### src/rtl/mul_hilo_ctrl.sv
// ---------------------------------------------------------------------------
// mul_hilo_ctrl
//
// Sequencing and result-capture stage around the combinational Booth
// multiplier of the Mini SRC datapath. A multiply request latches both
// operands onto the multiplier inputs. The stage then lets the product
// settle for SETTLE_CYCLES full cycles plus one capture cycle, and finally
// writes the 64-bit product into the architectural HI/LO registers. The
// stage also serves mthi/mtlo writes, which are honoured only while idle.
//
// Parameters:
//   SETTLE_CYCLES  settle cycles before the capture cycle (legal 1..15)
//
// Ports:
//   clock      system clock, rising edge
//   reset_n    asynchronous active-low reset
//   start_i    multiply request, accepted only while ready_o=1
//   op_a_i     signed multiplicand, sampled on acceptance
//   op_b_i     signed multiplier, sampled on acceptance
//   ready_o    high only in IDLE
//   busy_o     inverse of ready_o
//   mul_a_o    registered operand to multiplier input a
//   mul_b_o    registered operand to multiplier input b
//   mul_c_i    64-bit product from the multiplier
//   hi_we_i    mthi strobe
//   lo_we_i    mtlo strobe
//   wdata_i    data for mthi/mtlo
//   acc_i      accumulate select (present only with MULHILO_ACC_EN)
//   hi_o       HI register
//   lo_o       LO register
//   done_o     one-cycle pulse: HI/LO hold the new product
//
// Build option:
//   MULHILO_ACC_EN  when defined, adds acc_i. A request taken with acc_i=1
//                   makes the capture load {hi_o,lo_o} + mul_c_i (mod 2^64).
// ---------------------------------------------------------------------------
module mul_hilo_ctrl #(
    parameter int unsigned SETTLE_CYCLES = 2
) (
    input  logic        clock,
    input  logic        reset_n,
    input  logic        start_i,
    input  logic [31:0] op_a_i,
    input  logic [31:0] op_b_i,
    output logic        ready_o,
    output logic        busy_o,
    output logic [31:0] mul_a_o,
    output logic [31:0] mul_b_o,
    input  logic [63:0] mul_c_i,
    input  logic        hi_we_i,
    input  logic        lo_we_i,
    input  logic [31:0] wdata_i,
`ifdef MULHILO_ACC_EN
    input  logic        acc_i,
`endif
    output logic [31:0] hi_o,
    output logic [31:0] lo_o,
    output logic        done_o
);

    localparam logic [1:0] ST_IDLE    = 2'd0;
    localparam logic [1:0] ST_SETTLE  = 2'd1;
    localparam logic [1:0] ST_CAPTURE = 2'd2;

    // The counter starts one below the settle count, so SETTLE lasts
    // exactly SETTLE_CYCLES cycles including the cycle where cnt reaches 0.
    localparam logic [3:0] CNT_INIT = 4'(SETTLE_CYCLES - 1);

    logic [1:0]  state;
    logic [3:0]  cnt;
    logic [63:0] capture_value;

    assign ready_o = (state == ST_IDLE);
    assign busy_o  = ~ready_o;

    // Sequencing: IDLE -> SETTLE (counted) -> CAPTURE -> IDLE. A request
    // arriving while busy is simply dropped, there is no queue.
    always_ff @(posedge clock or negedge reset_n) begin
        if (!reset_n) begin
            state <= ST_IDLE;
            cnt   <= 4'd0;
        end else begin
            case (state)
                ST_IDLE: begin
                    if (start_i) begin
                        state <= ST_SETTLE;
                        cnt   <= CNT_INIT;
                    end
                end
                ST_SETTLE: begin
                    if (cnt == 4'd0) begin
                        state <= ST_CAPTURE;
                    end else begin
                        cnt <= cnt - 4'd1;
                    end
                end
                ST_CAPTURE: begin
                    state <= ST_IDLE;
                end
                default: begin
                    state <= ST_IDLE;
                end
            endcase
        end
    end

    // Operand latches feed the multiplier and stay stable for the whole
    // settle window, which is what makes the multicycle constraint valid.
    always_ff @(posedge clock or negedge reset_n) begin
        if (!reset_n) begin
            mul_a_o <= 32'd0;
            mul_b_o <= 32'd0;
        end else if (ready_o && start_i) begin
            mul_a_o <= op_a_i;
            mul_b_o <= op_b_i;
        end
    end

`ifdef MULHILO_ACC_EN
    logic acc_hold;

    // The accumulate choice belongs to the request, so it is frozen at
    // acceptance rather than read from acc_i at capture time.
    always_ff @(posedge clock or negedge reset_n) begin
        if (!reset_n) begin
            acc_hold <= 1'b0;
        end else if (ready_o && start_i) begin
            acc_hold <= acc_i;
        end
    end

    assign capture_value = acc_hold ? ({hi_o, lo_o} + mul_c_i) : mul_c_i;
`else
    assign capture_value = mul_c_i;
`endif

    // HI/LO: the capture edge loads the product; mthi/mtlo writes land only
    // while idle. A write in the same cycle as an accepted request still
    // happens and is later overwritten by that request's capture.
    always_ff @(posedge clock or negedge reset_n) begin
        if (!reset_n) begin
            hi_o <= 32'd0;
            lo_o <= 32'd0;
        end else if (state == ST_CAPTURE) begin
            hi_o <= capture_value[63:32];
            lo_o <= capture_value[31:0];
        end else if (ready_o) begin
            if (hi_we_i) begin
                hi_o <= wdata_i;
            end
            if (lo_we_i) begin
                lo_o <= wdata_i;
            end
        end
    end

    // done_o is high for the single cycle after the capture edge.
    always_ff @(posedge clock or negedge reset_n) begin
        if (!reset_n) begin
            done_o <= 1'b0;
        end else begin
            done_o <= (state == ST_CAPTURE);
        end
    end

endmodule

### config.mk
export PLATFORM = ihp-sg13g2
export DESIGN_NAME = mul_hilo_ctrl
export DESIGN_NICKNAME = d
export VERILOG_FILES = /design/src/rtl/mul_hilo_ctrl.sv
export SDC_FILE = /design/constraint.sdc
export NUM_CORES = 1
export LEC_CHECK = 0
export BUFFER_PORTS_ARGS = -buffer_cell sg13g2_buf_1
export CORE_MARGIN = 20
export CORE_UTILIZATION = 48
export DETAILED_ROUTE_END_ITERATION = 10
export PLACE_DENSITY = 0.82
export SYNTH_ARGS = -nofsm -noshare
export SYNTH_HDL_FRONTEND = slang
export SYNTH_SLANG_ARGS = --single-unit
### constraint.sdc
create_clock -name clock -period 1.1 [get_ports clock]
set_input_delay 0.055 -clock clock [delete_from_list [all_inputs] [get_ports clock]]
set_output_delay 0.055 -clock clock [all_outputs]
set_load 0.05 [all_outputs]
# Yosys cells after proc, flatten, opt, wreduce, memory -nomap -nowiden
# Cells that the tools add are included.
[totals] word_cells=37 latch_bits=0 reg_bits=135 n_memories=0 mem_bits_ro=0 input_bits=165 ram_bits=0
[classes] reduce_logical=11 multipliers=0 n_eq_ne=5 bitwise_logic=1 n_lt_le_gt_ge=0 n_mux=12 n_div=0 addsub=1 shift=0
[ops] cell="2-to-1 mux 32 bit" count=6
[ops] cell="2-to-1 mux 4 bit" count=2
[ops] cell="one-hot mux 4 bit (2 select lines)" count=1
[ops] cell="nonzero test 2 bit" count=4
[ops] cell="inequality test 2 bit, second input constant" count=3
[ops] cell="AND reduction 2 bit" count=3
[ops] cell="zero test 4 bit" count=1
[ops] cell="2-to-1 mux 2 bit" count=2
[ops] cell="one-hot mux 2 bit (2 select lines)" count=1
[ops] cell="subtractor 4 x 1 -> 4 bit, second input constant" count=1
[ops] cell="AND reduction 3 bit" count=1
[ops] cell="== test 2 x 1 -> 1 bit, second input constant" count=1
[ops] cell="== test 2 bit, second input constant" count=1
[ops] cell="zero test 2 bit" count=1
[ops] cell="logical AND 1 bit" count=1
[ops] cell="NOT 1 bit" count=1

# Logic depth before layout (Yosys ltp)
# Gate-level depths: netlist of the first run.
[logic_depth] depth_word=3 mapped_depth=7

# Worst setup path before layout of the first run
# No wires, ideal clock.
[synth_timing] kind="register to register" startpoint="reg state[0]" endpoint="reg mul_a_o[21]" synth_period_minus_slack_ns=1.205 path_slack_ns=-0.105 path_buffers=3 t_required_ns=0.977 t_arrival_ns=1.082 stages_incl_launch_ff=8 path_cell_list="dfrbpq_1 > buf_8 > or2_1 > inv_2 > nand2_2 > buf_8 > buf_16 > mux2_1"
[synth_between] elab_chain_len=2
[synth_rtl] item="start, declared" line_no="69" source="logic [1:0] state;"
[synth_rtl] item="start signal, assigned" line_no="80" source="state <= ST_IDLE;"
[synth_rtl] item="start signal, assigned" line_no="86" source="state <= ST_SETTLE;"
[synth_rtl] item="start signal, assigned" line_no="92" source="state <= ST_CAPTURE;"
[synth_rtl] item="zero test 2 bit" line_no="73" source="assign ready_o = (state == ST_IDLE);"
[synth_rtl] item="named net ready_o" line_no="45" source="output logic ready_o,"
[synth_rtl] item="logical AND 1 bit" line_no="113" source="end else if (ready_o && start_i) begin"
[synth_rtl] item="end signal, assigned" line_no="114" source="mul_a_o <= op_a_i;"
[synth_rtl] item="end, declared" line_no="47" source="output logic [31:0] mul_a_o,"
# The timed path passes the listed nets, and every way through them passes these cells.
# A chain may end at the register's enable or synchronous reset.

# Worst setup path after layout of the first run
[layout_timing] startpoint="reg state[0]" endpoint="reg mul_a_o[24]"
[layout_between] elab_chain_len=2
[layout_rtl] item="zero test 2 bit" line_no="73"
[layout_rtl] item="logical AND 1 bit" line_no="113"
# Every way passes these cells.

==> results of run 1 <==
==> power by group through the flow <==
stage	logic [uW]	clock network, uW	registers (uW)
CTS	10100	6140	10800
floorplan	3610	0	14500
detailed placement	9680	0	10800
finish	10200	6170	10900
global route	10700	6440	11100
global placement	9520	0	10800
==> per-stage QoR <==
step | setup slack, ns | util (%) | cells
finish | 0.0704 | 78.4 | 927
floorplan | 0.0177 | - | 382
global route | 0.00209 | 78.4 | 927
detailed placement | 0.0912 | 59.8 | 714
CTS | 0.0467 | 78.2 | 925
global placement | 0.129 | 59.8 | 714
==> cells by family after synthesis <==
logic type             count (synthesis)
AOI/OAI and AO/OA                      7
buffers and inverters                 29
DFF                                  135
muxes                                192
and+or+nand+nor                       19
==> synth_stat cells <==
master / instances
a21oi_1: 1
a22oi_1: 2
and2_1: 1
and3_1: 1
buf_1: 1
buf_16: 5
buf_2: 6
buf_4: 9
buf_8: 3
dfrbpq_1: 135
inv_1: 4
inv_2: 1
mux2_1: 192
nand2_1: 1
nand2_2: 1
nand2b_1: 2
nand3_1: 2
nand3b_1: 1
nand4_1: 1
nor2_1: 3
nor2b_1: 1
nor3_1: 2
o21ai_1: 4
or2_1: 3
==> registers in the layout (all words and copies together) (netlist names) <==
name     flops
hi_o        32
lo_o        32
mul_a_o     32
mul_b_o     32
cnt          4
state        2
done_o       1
==> critical path: stages, from the launching register on <==
cell,delay (ns)
dfrbpq_1,0.20
or2_2,0.16
inv_4,0.03
nand2_2,0.09
buf_8,0.11
buf_2,0.13
mux2_1,0.17
==> routing by layer <==
layer   GRT usage [%]  vias to the layer above  part of all wire (%)
Metal5              0                        -                     0
Metal4           1.72                        0                   7.2
Metal3           15.5                      270                    36
Metal2           35.6                     2768                    57
Metal1              -                     2570                     -
==> layout make-up <==
type / instances / area share, %
Sequential cell: 135 / 38.1
Multi-Input combinational cell: 218 / 21.5
Inverter: 5 / 0.188
Timing Repair Buffer: 513 / 31.4
Clock buffer: 49 / 8.66
Clock inverter: 7 / 0.219
==> worst min path at each step <==
stage	startpoint	endpoint	slack, ns	depth (start not counted)
after global routing	wdata_i[6]	lo_o[6]	0.005	3
final	wdata_i[22]	lo_o[22]	0.009	3
after floorplan	reset_n	cnt[0]	0.15	0
after CTS	wdata_i[22]	hi_o[22]	-0.005	3
after detailed placement	mul_c_i[21]	lo_o[21]	0.25	2
after global placement	mul_c_i[53]	hi_o[21]	0.25	2
==> cells in the final DEF (no fill, tap or decap), drive strengths merged <==
master / Yosys / routed
nand3b: 1 / 1
a22oi: 2 / 2
inv: 5 / 12
dfrbpq: 135 / 135
nor3: 2 / 2
nand4: 1 / 1
nand2: 2 / 2
buf: 24 / 405
a21oi: 1 / 1
mux2: 192 / 192
o21ai: 4 / 4
or2: 3 / 3
nand2b: 2 / 2
and3: 1 / 1
nand3: 2 / 2
dlygate4sd3: 0 / 157
and2: 1 / 1
nor2b: 1 / 1
nor2: 3 / 3
==> repair_timing <==
| item | in CTS | in global routing |
|---|---|---|
| endpoints found under the hold margin | 129 | 3 |
| hold buffers | 155 | 2 |
| gates resized for setup | 0 | 0 |
==> impl_metrics.ini, run 1 <==
[global_routing]
grtUsageTotal_pct = 12.5
antenna_found_initial = 0
grt_first_pass_wirelength_mm = 49.6
grt_pass1_vias = 5770
grt_max_degree = 17
grt_overflow_total = 0

[sta]
max_freq_ghz = 0.971
slew_headroom_pct = 89.6
skew_ns = 0.00765
drv_slew = 0
rsz0062_at_grt = false
setup_viol = 0
hold_violations = 0
worstMarginPinSlew_ns = 0.260
hold_ws_ns = 0.00937
fin_tns_setup_ns = 0
period_needed_ns = 1.03
drv_fanout = 1
period_share_pct = 93.6

[pwr]
combPwrFrac_pct = 37.4
power.clock.fraction_pct = 22.6
p_sw_share_pct = 33.6
leakage_uw = 0.515
power.internal_uw = 18100
ir_worst_vdd_v = 0.0171
sequentialPowerShare_pct = 40.0
total_power_uw = 27300
powerDensity_nw_per_um2 = 1570
p_sw_uw = 9180

[placed_design]
dp_hpwl_mm = 22.0
placed_cell_area_um2 = 13300
io_buffer_count = 295
gp_congestion = 0.626

[synth]
seq_area_frac_synth_pct = 60.9
synth_comb_area_leader = multiplexers
ys_types = 24
synth_top_area_share_pct = 60.9
synth_largest_area_cell = dfrbpq_1
synth.area.mux_share_pct = 32.1
syn_inst = 382
avgSynthCellArea_um2 = 28.4
netlist_area_um2 = 10900
synth_xor_area_share_pct = 0
synth_nets = 547
synth-simple-area-share_pct = 1.62
synth_area_leaders = dfrbpq_1 61%, mux2_1 32%, buf_16 2.1%, buf_4 1.2%, buf_8 0.65%
synth-seq-cells = 135
yosys_warnings = 1
synth_compound_area_share_pct = 0.618

[clock_tree]
cts_buffers = 49
cts_buffer_depth = 3
cts_root_buf = buf_8
cts_tree = done
h-tree-depth = 5
clock_sinks = 135
cts_setup_buffers = 0
insertion_delay_ns = 0.36
cts.clk_slew.worst_paths_ns = 0.03

[setup_path]
rrSetupSlack_ns = 0.07
cp-end-kind = flop
worstSetupStartpointType = flop
cp.arrival_ns = 1.26
reg2reg_from = state[0]
reg2reg_to = mul_a_o[24]
rr_worst_depth = 6
worstSetupPathType = reg2reg
cp.required_ns = 1.33
cp_max_fo = 8
cp-endpoint = mul_a_o[24]
crit_start = state[0]

[drt]
num_vias = 5608
wl_per_cell_um = 37.1
route.metal4.wl_mm = 2.48
drt-metal2-wl_mm = 19.6
vias_per_cell = 6.05
drt-total-wl_mm = 34.4
drc = 0
wl_metal3_mm = 12.3
final_antenna_net_count = 0
drtPass1Iterations = 5
drt_iter0_markers = 473

[finish]
nets = 1087
drive_gt1_share_pct = 10.0
stdcell_area_um2 = 17400
multi_input_area_um2 = 3730
n_antenna_cell = 0
fillers = 686
area_growth_pct = 59.9
seq_area_um2 = 6610

[die]
tap_cells = 0
placementRows = 39
die_x_um = 190
start_util_pct = 49.0
ios = 296
fp.dieH_um = 190
coreArea_um2 = 22100
die_area_um2 = 36300

[outcome]
outcome = complete, but fails checks
violations = max-fanout violations

[job]
cap_violations = 0

[worst_hold_path]
hp-class = in2reg
Note: power is estimated with default switching activity, not from simulation.
==> run 2, diff against run 1 <==
BUFFER_PORTS_ARGS = -buffer_cell sg13g2_buf_2   (was -buffer_cell sg13g2_buf_1)
CORE_ASPECT_RATIO = 2   (was default)
==> run 2 against run 1 <==
Against the previous run:
- the run still ends with max-fanout violations unresolved
- total power increased by 3.2%
- clock power increased by 2%
- critical endpoint is now mul_a_o[23]
- routed wire length increased by 6.9%
==> impl_metrics.ini, run 2 (synthesis results as in run 1) <==
[setup_path]
rrSetupSlack_ns = 0.04
worstSetupStartpointType = flop
rr_worst_depth = 6
crit_slowest_cell = dfrbpq_1
cp.arrival_ns = 1.30
worstSetupPathType = reg2reg
crit_chain = or2_2 > inv_4 > nand2_2 > buf_4 > buf_2 > mux2_1
cp_max_fo = 8
reg2reg_from = state[0]
cp-end-kind = flop
slowest_delay_ns = 0.23
cp.required_ns = 1.34
reg2reg_to = mul_a_o[23]

[drt]
num_vias = 5727
drt-total-wl_mm = 36.8
drtPass1Iterations = 4
final_antenna_net_count = 0
drc = 0
wl_metal3_mm = 15.2
wl_per_cell_um = 39.5
drt-metal2-wl_mm = 19.3
route.metal4.wl_mm = 2.22
vias_per_cell = 6.14
drt_iter0_markers = 383

[die]
tap_cells = 0
die_area_um2 = 37000
start_util_pct = 49.2
fp.dieH_um = 253
ios = 296
coreArea_um2 = 22100
die_x_um = 146
placementRows = 55

[global_routing]
grt_pass1_vias = 5840
antenna_found_initial = 0
grtUsageTotal_pct = 13.1
grt_max_degree = 17
grt_overflow_total = 0
grt_first_pass_wirelength_mm = 52.0

[sta]
period_needed_ns = 1.06
skew_ns = 0.00845
setup_ws_ns = 0.0390
setup_viol = 0
slew_headroom_pct = 91.1
worstMarginPinSlew_ns = 0.224
drv_slew = 0
fin_tns_setup_ns = 0
max_freq_ghz = 0.942
hold_violations = 0
period_share_pct = 96.5
rsz0062_at_grt = false
drv_fanout = 1

[placed_design]
dp_hpwl_mm = 22.6
placed_cells = 717
io_buffer_count = 295
dp_slack_ns = 0.0344
gp_congestion = 0.640

[clock_tree]
clock_sinks = 135
h-tree-depth = 5
cts_tree = done
cts_buffers = 49
cts_buffer_depth = 3
insertion_delay_ns = 0.37
cts.clk_slew.worst_paths_ns = 0.03
cts_root_buf = buf_8

[finish]
fillers = 639
area_growth_pct = 64.4
layout_common_cells = 307 x buf_2, 192 x mux2_1, 159 x dlygate4sd3_1, 135 x dfrbpq_1, 37 x buf_8
n_antenna_cell = 0
multi_input_area_um2 = 3730
nets = 1092
seq_area_um2 = 6610
drive_gt1_share_pct = 40.6
instances_no_fill = 932
final_common_cell = buf_2

[worst_hold_path]
hp-class = in2reg
hold_start = start_i
hold-path-endpoint = cnt[1]
hold_depth = 4

[pwr]
powerDensity_nw_per_um2 = 1580
leakage_uw = 0.498
ir_worst_vdd_v = 0.0186

[outcome]
violations = max-fanout violations
outcome = complete, but fails checks

[job]
cap_violations = 0
==> run 2: what timing repair did <==
action / 4_1_cts / 5_1_grt
setup endpoints to repair: 0 / 32
gates resized for setup: 0 / 7
hold endpoints to repair: 128 / 5
hold buffers: 155 / 4
setup buffers: 0 / 0
==> run 2: worst max-delay path by stage <==
stage | start | endpoint | slack (ns) | depth (start not counted)
floorplan | state[0] | mul_a_o[21] | 0.02 | 7
global placement | state[0] | lo_o[26] | 0.09 | 5
detailed placement | state[0] | lo_o[11] | 0.03 | 5
CTS | state[0] | lo_o[11] | 0.02 | 5
global route | state[0] | lo_o[4] | 0.002 | 5
finish | state[0] | mul_a_o[23] | 0.04 | 6
==> run 2: layout make-up <==
type	instances	area share, %
Inverter	5	0.183
Clock buffer	49	8.43
Multi-Input combinational cell	218	20.9
Sequential cell	135	37.1
Timing Repair Buffer	518	33.2
Clock inverter	7	0.213
==> run 2: worst max-delay path, delay by kind of cell, from the launching register on <==
| kind | cells | cell delay (ns) |
|---|---|---|
| and+or+nand+nor | 2 | 0.19 |
| muxes | 1 | 0.20 |
| DFF | 1 | 0.23 |
| buffers and inverters | 3 | 0.32 |
==> run 2: through the flow <==
stage               hold WS (ns)  utilization (%)  area [um2]  total power, uW
floorplan                  0.152                -       10900            18100
global placement           0.247             62.0       13700            20800
detailed placement         0.248             62.0       13700            21100
CTS                     -0.00557             80.5       17700            27700
global route             0.00878             80.9       17800            29000
finish                    0.0229             80.9       17800            28200
==> run 2: layer usage <==
layer	GRT usage [%]	vias up	part of all wire, %
Metal4	1.08	5	6.0
Metal2	34.8	2871	52
Metal3	18.4	262	41
Metal5	0.0576	-	0.18
Metal1	-	2589	-
==> run 2: power by group <==
group	switching (uW)	internal [uW]
Combinational	6500	4370
Clock	1970	4330
Sequential	1040	9970
Total	9520	18700
==> run 3, diff against run 2 <==
ABC_AREA = 1   (was default)
PLACE_DENSITY = 0.83   (was 0.82)
SKIP_LAST_GASP = 1   (was default)
==> run 3 against run 2 <==
Against the previous run:
- the run still ends with max-fanout violations unresolved
- utilization up 1.2 points
- combinational power barely moved
- count of clock-buffer cells in the layout unchanged
- worst hold slack improved by 0.054 ns
- routed wire length rose by 12%
- critical path depth rose by 2
- sequential share of layout area fell by 0.18 points
- clock power about the same
- largest cell class unchanged
- largest power group unchanged
==> impl_metrics.ini, run 3 <==
[sta]
max_freq_ghz = 0.940
drv_slew = 0
setup_ws_ns = 0.0367
skew_ns = 0.0331
slew_headroom_pct = 89.7
hold_ws_ns = 0.0768
worstMarginPinSlew_ns = 0.258
fin_tns_setup_ns = 0
hold_violations = 0
period_needed_ns = 1.06
rsz0062_at_grt = false
drv_fanout = 1
period_share_pct = 96.7
setup_viol = 0

[finish]
n_antenna_cell = 0
layout_common_cells = 319 x buf_2, 162 x dlygate4sd3_1, 134 x dfrbpq_1, 127 x nand2_1, 99 x nand3_1
drive_gt1_share_pct = 36.6
nets = 1244
area_growth_pct = 68.1
final_common_cell = buf_2

[die]
tap_cells = 0
coreArea_um2 = 21900
die_x_um = 145
start_util_pct = 48.8
placementRows = 55
fp.dieH_um = 251
die_area_um2 = 36500
ios = 296

[worst_hold_path]
hp-class = in2reg
hold_start = hi_we_i

[global_routing]
grt_overflow_total = 0
grt_pass1_vias = 6820
grtUsageTotal_pct = 15.1
grt_first_pass_wirelength_mm = 58.6
antenna_found_initial = 0
grt_max_degree = 17

[setup_path]
rrSetupSlack_ns = 0.04
worstSetupStartpointType = flop
crit_slowest_cell = dfrbpq_1
crit_chain = inv_1 > nor2_2 > buf_8 > nor2_2 > buf_8 > buf_1 > nand2_1 > nand3_1
cp.arrival_ns = 1.27
cp-end-kind = flop
worstSetupPathType = reg2reg
reg2reg_from = state[1]
crit_start = state[1]
slowest_delay_ns = 0.20
cp_max_fo = 8
cp.required_ns = 1.31

[synth]
synth_top_area_share_pct = 62.0
yosys_warnings = 1
synth-seq-cells = 135
yosysMostFrequentCell = dfrbpq_1
synth_largest_area_cell = dfrbpq_1
seq_area_frac_synth_pct = 62.0
netlist_area_um2 = 10700
syn_inst = 524
ys_types = 20
synth_area_leaders = dfrbpq_1 62%, mux2_1 11%, nand2_1 8.6%, nand3_1 8.4%, a22oi_1 1.4%
synth_common_cells = 135 x dfrbpq_1, 127 x nand2_1, 99 x nand3_1, 64 x mux2_1, 16 x buf_2
avgSynthCellArea_um2 = 20.4
synth_nets = 689
synthFlopType = dfrbpq_1

[placed_design]
gp_congestion = 0.628
dp_hpwl_mm = 23.9
io_buffer_count = 295
dp_slack_ns = 0.0834

[drt]
num_vias = 6849
drc = 0
drt-total-wl_mm = 41.2
drt_iter0_markers = 678
vias_per_cell = 6.32
wl_per_cell_um = 38.0
drtPass1Iterations = 4
final_antenna_net_count = 0

[clock_tree]
h-tree-depth = 5
cts.clk_slew.worst_paths_ns = 0.03
cts_buffers = 49
cts_tree = done
cts_buffer_depth = 3
clock_sinks = 135
insertion_delay_ns = 0.38
cts_root_buf = buf_8

[pwr]
total_power_uw = 28100
ir_worst_vdd_v = 0.0412
powerDensity_nw_per_um2 = 1570
leakage_uw = 0.471

[job]
cap_violations = 0

[outcome]
violations = max-fanout violations
outcome = complete, but fails checks
run 3: layout make-up:
class                   instances  area, um2
clock buffers                  49       1500
multi-input cells             340       3470
fillers                       659       3910
inverters                      15       87.1
repair buffers                538       6230
clock inverters                 7       38.1
flip-flops and latches        135       6620
run 3: through the flow:
step	instances	utilization [%]	area, um2
3_3_place_gp	866	62.9	13700
3_5_place_dp	866	62.9	13700
2_1_floorplan	524	-	10700
5_1_grt	1084	82.1	17900
6_report	1084	82.1	17900
4_1_cts	1083	82.0	17900
run 3: logic make-up (layout without fill, tap and decap cells):
kind of cell	count (synthesis)	after routing	synth area share, %
mux	64	64	10.9
buf+inv	49	609	5.54
simple gates	249	249	19.0
compound gates	26	26	2.44
xor+xnor	1	1	0.136
flops	135	135	62.0
run 3: critical path: cells and delay by family, from the launching register on:
family        cells  cell delay, ns
buf+inv           4            0.37
flops             1            0.20
simple gates      4            0.35
run 3: worst paths after layout:
check / endpoint / cells past startpoint
max in group asynchronous: lo_o[11] / 4
setup / recovery: hi_o[16] / 8
hold reg to reg: hi_o[8] / 2
setup reg to reg: hi_o[16] / 8
hold / removal: hi_o[17] / 6
min in group asynchronous: hi_o[17] / 2
run 3: per-layer routing:
metal	global-route usage, %	part of all wire (%)	routed length (um)	vias to the layer above
Metal5	0	0.063	26	-
Metal4	2.89	11	4440	12
Metal3	19.8	39	16100	516
Metal2	41.2	50	20600	3323
Metal1	-	-	-	2998
run 3: timing repair:
item,in CTS,in global routing
resized for setup,0,2
hold buffers,161,1
setup buffers,0,0
setup endpoints to repair,0,7
hold endpoints to repair,129,2
run 3: where the power goes:
part / switching (uW) / internal (uW)
clock: 2000 / 4330
combinational: 7070 / 3640
sequential: 1070 / 9970
